<file path="config.mk">
export PLATFORM = ihp-sg13g2
export DESIGN_NAME = priority_decoder_flat
export DESIGN_NICKNAME = d
export VERILOG_FILES = /design/src/rtl/priority_decoder_pkg.sv /design/src/rtl/priority_decoder_if.sv /design/src/rtl/priority_decoder_stable_cnt.sv /design/src/rtl/priority_decoder.sv /design/src/flat_wrapper.sv
export SDC_FILE = /design/constraint.sdc
export NUM_CORES = 1
export LEC_CHECK = 0
export ABC_AREA = 1
export BUFFER_PORTS_ARGS = -buffer_cell sg13g2_buf_2
export CAP_MARGIN = 15
export CORE_MARGIN = 22
export CORE_UTILIZATION = 35
export DETAILED_ROUTE_END_ITERATION = 10
export PLACE_DENSITY_LB_ADDON = 0.12
export SLEW_MARGIN = 20
export SYNTH_ARGS = -nofsm -noshare
export SYNTH_HDL_FRONTEND = slang
export SYNTH_SLANG_ARGS = --single-unit
export TNS_END_PERCENT = 1
</file>
<file path="constraint.sdc">
create_clock -name clk -period 1.5 [get_ports clk]
set_clock_uncertainty 0.05 [all_clocks]
set_input_delay 0.225 -clock clk [delete_from_list [all_inputs] [get_ports clk]]
set_output_delay 0.225 -clock clk [all_outputs]
set_load 0.01 [all_outputs]
</file>
<file path="src/rtl/priority_decoder_pkg.sv">
// priority_decoder_pkg: shared widths, FSM state encoding, idle code and line decode helper.
package priority_decoder_pkg;
   localparam int CODE_W = 3;
   localparam int LINES = 8;
   typedef enum logic [1:0] {
      IDLE = 2'd0,
      QUALIFY = 2'd1,
      ACTIVE = 2'd2
   } state_t;
   // MSB set marks the idle code, otherwise the low bits carry the line index
   typedef logic [CODE_W:0] code_t;
   localparam code_t IDLE_CODE = code_t'(1 << CODE_W);
   function automatic logic [LINES-1:0] onehot(input code_t c);
      return c[CODE_W] ? '0 : LINES'(1) << c[CODE_W-1:0];
   endfunction
endpackage

</file>
<file path="src/rtl/priority_decoder_if.sv">
// priority_decoder_if: encoder-side inputs and reconstructed line outputs.
interface priority_decoder_if;
   import priority_decoder_pkg::*;
   logic en;
   logic GS;
   logic EO;
   logic [CODE_W-1:0] A;
   logic [LINES-1:0] sel_n;
   logic valid;
   logic busy;
   logic err;
   modport master(output en, GS, EO, A, input sel_n, valid, busy, err);
   modport slave(input en, GS, EO, A, output sel_n, valid, busy, err);
endinterface

</file>
<file path="src/rtl/priority_decoder_stable_cnt.sv">
// stable_cnt: saturating run-length counter; hit flags the edge on which MAX is reached.
module stable_cnt #(
   parameter int MAX = 4
) (
   input  logic       clk,
   input  logic       rst,
   input  logic       load,
   input  logic       inc,
   input  logic       clr,
   output logic [3:0] cnt,
   output logic       hit
);
   always_comb hit = load ? (MAX == 1) : inc && ({1'b0, cnt} + 5'd1 >= 5'(MAX));
   always_ff @(posedge clk or negedge rst)
      if (!rst) cnt <= '0;
      else cnt <= clr ? '0 : load ? 4'd1 : (inc && cnt < 4'(MAX)) ? cnt + 4'd1 : cnt;
endmodule

</file>
<file path="src/rtl/priority_decoder.sv">
// priority_decoder: rebuilds an active-low one-hot line vector from a priority encoder's outputs,
// updating only after a code has been sampled STABLE_CYCLES times in a row.
module priority_decoder
   import priority_decoder_pkg::*;
#(
   parameter int   STABLE_CYCLES = 4,
   parameter logic IDLE_LEVEL = 1'b1
) (
   input logic clk,
   input logic rst,
   priority_decoder_if.slave bus
);
   code_t samp, pres, pend, pin_code;
   logic samp_ill, ill, load, inc, clr, hit, cancel;
   logic [3:0] cnt;
   state_t state;
   always_comb begin
      ill = !bus.GS && !bus.EO;
      pin_code = (bus.en || bus.GS || ill) ? IDLE_CODE : {1'b0, bus.A};
      cancel = state == QUALIFY && samp == pres;
      load = state == QUALIFY ? samp != pres && samp != pend : samp != pres;
      inc = state == QUALIFY && samp == pend;
      clr = hit || cancel;
   end
   stable_cnt #(.MAX(STABLE_CYCLES)) u_cnt (
      .clk(clk), .rst(rst), .load(load), .inc(inc), .clr(clr), .cnt(cnt), .hit(hit)
   );
   always_ff @(posedge clk or negedge rst)
      if (!rst) begin
         samp <= IDLE_CODE;
         samp_ill <= 1'b0;
         pres <= IDLE_CODE;
         pend <= IDLE_CODE;
         state <= IDLE;
         bus.sel_n <= {LINES{IDLE_LEVEL}};
         bus.valid <= 1'b0;
         bus.busy <= 1'b0;
         bus.err <= 1'b0;
      end else begin
         samp <= pin_code;
         samp_ill <= ill;
         bus.err <= samp_ill;
         bus.valid <= hit;
         if (load) pend <= samp;
         if (hit) begin
            pres <= samp;
            bus.sel_n <= {LINES{IDLE_LEVEL}} ^ onehot(samp);
            state <= samp == IDLE_CODE ? IDLE : ACTIVE;
            bus.busy <= 1'b0;
         end else if (cancel) begin
            state <= pres == IDLE_CODE ? IDLE : ACTIVE;
            bus.busy <= 1'b0;
         end else if (load) begin
            state <= QUALIFY;
            bus.busy <= 1'b1;
         end
      end
endmodule

</file>
<file path="src/flat_wrapper.sv">
// flat-port wrapper written by rule: the top's interface ports become plain ports
module priority_decoder_flat import priority_decoder_pkg::*;
#(
   parameter int   STABLE_CYCLES = 4,
   parameter logic IDLE_LEVEL = 1'b1
)
  (clk, rst, bus_en, bus_GS, bus_EO, bus_A, bus_sel_n, bus_valid, bus_busy, bus_err);
  priority_decoder_if bus_i ();
  input logic clk;
  input logic rst;
  input wire logic [$bits(bus_i.en)-1:0] bus_en;
  input wire logic [$bits(bus_i.GS)-1:0] bus_GS;
  input wire logic [$bits(bus_i.EO)-1:0] bus_EO;
  input wire logic [$bits(bus_i.A)-1:0] bus_A;
  output wire logic [$bits(bus_i.sel_n)-1:0] bus_sel_n;
  output wire logic [$bits(bus_i.valid)-1:0] bus_valid;
  output wire logic [$bits(bus_i.busy)-1:0] bus_busy;
  output wire logic [$bits(bus_i.err)-1:0] bus_err;
  assign bus_i.en = bus_en;
  assign bus_i.GS = bus_GS;
  assign bus_i.EO = bus_EO;
  assign bus_i.A = bus_A;
  assign bus_sel_n = bus_i.sel_n;
  assign bus_valid = bus_i.valid;
  assign bus_busy = bus_i.busy;
  assign bus_err = bus_i.err;
  priority_decoder #(.STABLE_CYCLES(STABLE_CYCLES), .IDLE_LEVEL(IDLE_LEVEL)) u_core (.clk(clk), .rst(rst), .bus(bus_i));
endmodule
</file>
==> results of run 1 <==
-- path summary, 6_finish.rpt --
check / start / end / slack [ns] / cells after the start
worst max-delay path: u_core.samp[1] / u_core.bus.sel_n[4] / 0.21 / 9
worst min-delay path: bus_GS / u_core.samp_ill / 0.07 / 2
worst max register to register: u_core.samp[1] / u_core.bus.sel_n[4] / 0.21 / 9
worst min register to register: u_core.samp_ill / u_core.bus.err / 0.15 / 0
max in group asynchronous: rst / u_core.bus.sel_n[5] / 0.91 / 2
min in group asynchronous: rst / u_core.bus.sel_n[0] / 0.19 / 1
-- critical path, cell delays in order, from the launching register on --
cell	delay [ns]
dfrbpq_1	0.25
inv_4	0.07
nor2_2	0.03
nor2_1	0.05
nand3_1	0.11
nor3_2	0.23
buf_8	0.15
buf_2	0.10
nand3_1	0.07
o21ai_1	0.04
-- flip-flops by register name (all words and copies together) (netlist names) --
| name | count |
|---|---|
| u_core.state | 2 |
| u_core.u_cnt.cnt | 4 |
| u_core.bus.sel_n | 8 |
| u_core.pend | 4 |
| u_core.bus.valid | 1 |
| u_core.pres | 4 |
| u_core.bus.err | 1 |
| u_core.samp_ill | 1 |
| u_core.samp | 4 |
-- cells by family after synthesis --
group                  after synthesis  synth area share, %
AND/OR/NAND/NOR                     67                 22.5
flip-flops                          29                 57.9
buffers and inverters               25                 8.35
AO/OA/AOI/OAI                       18                 7.10
XOR/XNOR                             7                 4.14
-- cells in the mapped netlist --
cell type	number
nor2_1	16
nor2b_1	3
nor3_1	2
dfrbpq_1	29
xnor2_1	7
nand2_1	23
nand2_2	2
inv_4	2
buf_2	1
nand2b_1	3
nor2_2	2
and2_1	3
inv_1	19
nor3_2	1
buf_8	3
a21oi_1	5
a21oi_2	2
nand3_1	11
o21ai_1	11
nor4_1	1
-- metrics by stage --
step                power, mW  utilization (%)  setup WS, ns  cell area (um2)  hold slack, ns
global route             2.31             41.8        0.0714             2770          0.0469
global placement         1.78             39.5         0.269             2620           0.137
floorplan                1.67                -         0.400             2450           0.134
finish                   2.18             41.8         0.213             2770          0.0747
detailed placement       1.79             39.5         0.232             2620           0.138
CTS                      2.20             41.8         0.224             2770          0.0642
-- routing by layer --
| layer | vias up | part of all wire, % | GRT usage, % |
|---|---|---|---|
| Metal5 | - | 0 | 0 |
| Metal4 | 0 | 0.86 | 0 |
| Metal3 | 10 | 47 | 6.26 |
| Metal2 | 414 | 52 | 8.97 |
| Metal1 | 553 | - | - |
-- area by class of cell --
type                            instances  area (um2)  share of cell area [%]
Sequential cell                        29        1420                    51.3
Multi-Input combinational cell         92         829                    29.9
Timing Repair Buffer                   27         247                    8.91
Clock buffer                            9         131                    4.72
Inverter                               21         125                    4.52
Clock inverter                          3        16.3                   0.590
-- power by group --
part	switching [mW]	internal [mW]	total (mW)
clock network	0.183	0.225	0.407
logic	0.266	0.186	0.451
registers	0.0706	1.25	1.32
total	0.519	1.66	2.18
==> flow_summary.json, run 1 <==
{
  "status": "finished, final reports clean",
  "start_kind": "register",
  "cts_tree": "built",
  "gp_congestion": 0.493,
  "antenna_found_initial": 0,
  "synth_cell_type_count": 20,
  "holdCritPathClass": "in2reg",
  "wirelength_mm": 3.83,
  "clkTransAtPathRegs_ns": 0.04,
  "ctsLongestPathBuffers": 2,
  "synth_area_leaders": "dfrbpq_1 (58%), nand2_1 (6.8%), nor2_1 (4.7%)",
  "cts-resized-gates": 0,
  "synth_cells": 146,
  "required_ns": 1.54,
  "vdd_ir_drop_max_v": 0.00451,
  "rsz0062_at_grt": "false",
  "die_w_um": 128,
  "routed_via_density": 5.40,
  "path_class": "reg2reg",
  "placed_cells": 169,
  "area.growth.synth_to_final_pct": 12.8,
  "worstMarginPinSlew_ns": 0.243,
  "synth_top_cell_by_area": "dfrbpq_1",
  "period_share_pct": 85.8,
  "dr_total_vias": 977,
  "metal4_length_um": 33,
  "clock_latency_ns": 0.22,
  "hold_viol_final": 0,
  "first_global_vias": 1044,
  "final_common_cell": "dfrbpq_1",
  "synth.avg_cell_area_um2": 16.8,
  "n_antenna_cell": 0,
  "cts_buffers": 9,
  "setup_viol": 0,
  "synth_top_area_share_pct": 57.9,
  "dr_wl_metal3_mm": 1.82,
  "drtPass1Iterations": 4,
  "fillers": 413,
  "tapCellCount": 0,
  "synth-seq-cells": 29,
  "overflow": 0,
  "cts_sinks": 29,
  "die_area_um2": 16300,
  "fmax_mhz": 777,
  "drc": 0,
  "drv_fanout": 0,
  "yosysWarnings": 1,
  "holdBufCountCts": 0,
  "slew_viol_final": 0,
  "fin_crit_ns": 1.29,
  "io-pin-count": 19,
  "drt-metal2-wl_mm": 1.98,
  "postRouteAntennaNets": 0,
  "rows": 21,
  "worst_setup_path_end_kind": "register",
  "cts-root-buf": "buf_4",
  "fin_cells": 181,
  "drtIter0Drc": 40,
  "synth-seq-area-share_pct": 57.9,
  "maxCapViolCount": 0,
  "dp_hpwl_mm": 3.06,
  "power_density_nw_per_um2": 788,
  "final.setup.tns_ns": 0,
  "core_area_um2": 6630,
  "nets": 188,
  "p_leak_nw": 252,
  "h-tree-depth": 3,
  "grt_max_degree": 9,
  "avgRoutedWirePerCell_um": 21.2,
  "relSlewSlack_pct": 90.3,
  "start_util_pct": 37.0,
  "arrival_ns": 1.33,
  "chipHeight_um": 128,
  "port_buffers": 18,
  "grt_pass1_wl_mm": 6.27,
  "mostFrequentLayoutCells": "dfrbpq_1 (29), nand2_1 (23), inv_1 (22), buf_2 (19), nor2_1 (16)",
  "synthesis.nets": 154,
  "track_usage_pct": 3.73,
  "path_max_fanout": 8,
  "cts_setup_buffers": 0,
  "drive_gt1_share_pct": 21.0,
  "syn_area_um2": 2450
}
(Power assumes the default switching activity.)
==> run 2, diff against run 1 <==
clock period = 1.59 ns   (was 1.5 ns; I/O delays follow)
==> run 2 against run 1 <==
Against the previous run: non-clock buffer count unchanged; wire length grew 0.10%; critical path type unchanged; first-iteration DRC count fell by 35%; final area fell by 0.66%; highest routed layer unchanged; global-route usage about the same; sequential power fell by 6%; setup slack better by 0.057 ns; via count is 1.3% lower; clock power shrank 5.7%; worst hold slack improved by 0.0069 ns; sequential share of layout area rose by 0.34 points; final cell count unchanged.
==> flow_summary.json, run 2 (synthesized netlist as in run 1, its figures left out) <==
{
  "metal4_length_um": 25,
  "fin_total_pwr_mw": 2.06,
  "cts_sinks": 29,
  "slew_viol_final": 0,
  "start_kind": "register",
  "whs_ns": 0.0816,
  "area.growth.synth_to_final_pct": 12.0,
  "p_seq_share_pct": 60.5,
  "hp-start": "bus_GS",
  "drc": 0,
  "chipHeight_um": 128,
  "dr_total_vias": 964,
  "final_common_cell": "dfrbpq_1",
  "ctsLongestPathBuffers": 2,
  "p_leak_nw": 250,
  "worstMarginPinSlew_ns": 0.298,
  "required_ns": 1.63,
  "fmax_mhz": 757,
  "hold_viol_final": 0,
  "p_comb_share_pct": 20.9,
  "dpl_cell_area_um2": 2600,
  "power_density_nw_per_um2": 748,
  "drt-metal2-wl_mm": 2.06,
  "largest_reg_flops": 8,
  "holdBufCountCts": 0,
  "power_frac_clock_pct": 18.6,
  "cts_buffers": 9,
  "crit_start": "u_core.samp[1]",
  "cp_top_family": "simple AND/OR/NAND/NOR gates",
  "fin_crit_ns": 1.32,
  "routed_via_density": 5.33,
  "maxCapViolCount": 0,
  "arrival_ns": 1.36,
  "drive_gt1_share_pct": 19.9,
  "antenna_found_initial": 0,
  "fin_cells": 181,
  "cts-root-buf": "buf_4",
  "path_class": "reg2reg",
  "p_int_mw": 1.57,
  "track_usage_pct": 3.76,
  "holdCritPathClass": "in2reg",
  "placed_cells": 169,
  "wirelength_mm": 3.84,
  "grt_max_degree": 9,
  "die_w_um": 128,
  "crit_buf_inv": 3,
  "drtIter0Drc": 26,
  "use_metal4_pct": 0,
  "nets": 188,
  "use_metal2_pct": 9.05,
  "tapCellCount": 0,
  "clock_latency_ns": 0.22,
  "switching_share_pct": 23.7,
  "switchingPower_uw": 487,
  "gr-usage-metal3_pct": 6.33,
  "avgRoutedWirePerCell_um": 21.2,
  "fillers": 429,
  "start_util_pct": 37.0,
  "status": "finished, final reports clean",
  "core_area_um2": 6630,
  "dr_wl_metal3_mm": 1.75,
  "critPathMaxStageDelay_ns": 0.27,
  "gp_congestion": 0.491,
  "period_share_pct": 83.0,
  "design_area_um2": 2750,
  "regMostFlops": "u_core.bus.sel_n",
  "path_cells": "inv_4, nor2_2, nor2_1, nand3_1, nor3_2, inv_4, buf_1, o21ai_1",
  "die_area_um2": 16300,
  "drv_fanout": 0,
  "overflow": 0,
  "relSlewSlack_pct": 88.1,
  "grt_pass1_wl_mm": 6.34,
  "rr_startpoint": "u_core.samp[1]",
  "path_max_fanout": 8,
  "cts-resized-gates": 0,
  "cts_setup_buffers": 0,
  "rsz0062_at_grt": "false",
  "h-tree-depth": 3,
  "clkTransAtPathRegs_ns": 0.04,
  "rows": 21,
  "busiest_layer": "Metal2",
  "n_antenna_cell": 0,
  "setup_viol": 0,
  "final.setup.tns_ns": 0,
  "dp_hpwl_mm": 3.00,
  "postRouteAntennaNets": 0,
  "multi_input_area_um2": 829,
  "port_buffers": 18,
  "worst_setup_path_end_kind": "register",
  "cpMaxStageDelayCell": "nor3_2",
  "drtPass1Iterations": 4,
  "first_global_vias": 1065,
  "vdd_ir_drop_max_v": 0.00588,
  "crit_top_cell": "inv_4",
  "seqCellArea_um2": 1420,
  "cts_tree": "built",
  "mostFrequentLayoutCells": "dfrbpq_1 (29), nand2_1 (23), inv_1 (22), buf_2 (18), nor2_1 (16)",
  "io-pin-count": 19
}
run 2: final timing paths:
kind | to | depth (start not counted) | slack, ns
max in group asynchronous | u_core.bus.sel_n[3] | 2 | 1.01
max reg2reg | u_core.bus.sel_n[2] | 8 | 0.27
min | u_core.samp_ill | 2 | 0.08
min in group asynchronous | u_core.pres[0] | 1 | 0.19
min reg2reg | u_core.bus.err | 0 | 0.15
max | u_core.bus.sel_n[2] | 8 | 0.27
run 2: area by class of cell:
type / count / area share [%]
sequential: 29 / 51.6
clock buffer: 9 / 4.75
multi-input combinational: 92 / 30.1
inverter: 21 / 4.55
clock inverter: 3 / 0.594
timing repair buffer: 27 / 8.31
run 2: power groups by stage:
stage          sequential, mW  combinational (mW)  clock, mW
2_1_floorplan            1.24               0.333          0
3_3_place_gp             1.25               0.433          0
3_5_place_dp             1.26               0.435          0
4_1_cts                  1.24               0.436      0.395
5_1_grt                  1.26               0.499      0.425
6_report                 1.24               0.430      0.384
run 2: through the flow:
step	util, %	worst slack (ns)
6_report	41.5	0.270
5_1_grt	41.5	0.112
3_3_place_gp	39.3	0.327
2_1_floorplan	-	0.490
4_1_cts	41.5	0.264
3_5_place_dp	39.3	0.280
run 2: metal layers:
layer,up-vias,share of wire (%)
Metal5,-,0
Metal4,0,0.65
Metal3,8,46
Metal2,407,54
Metal1,549,-
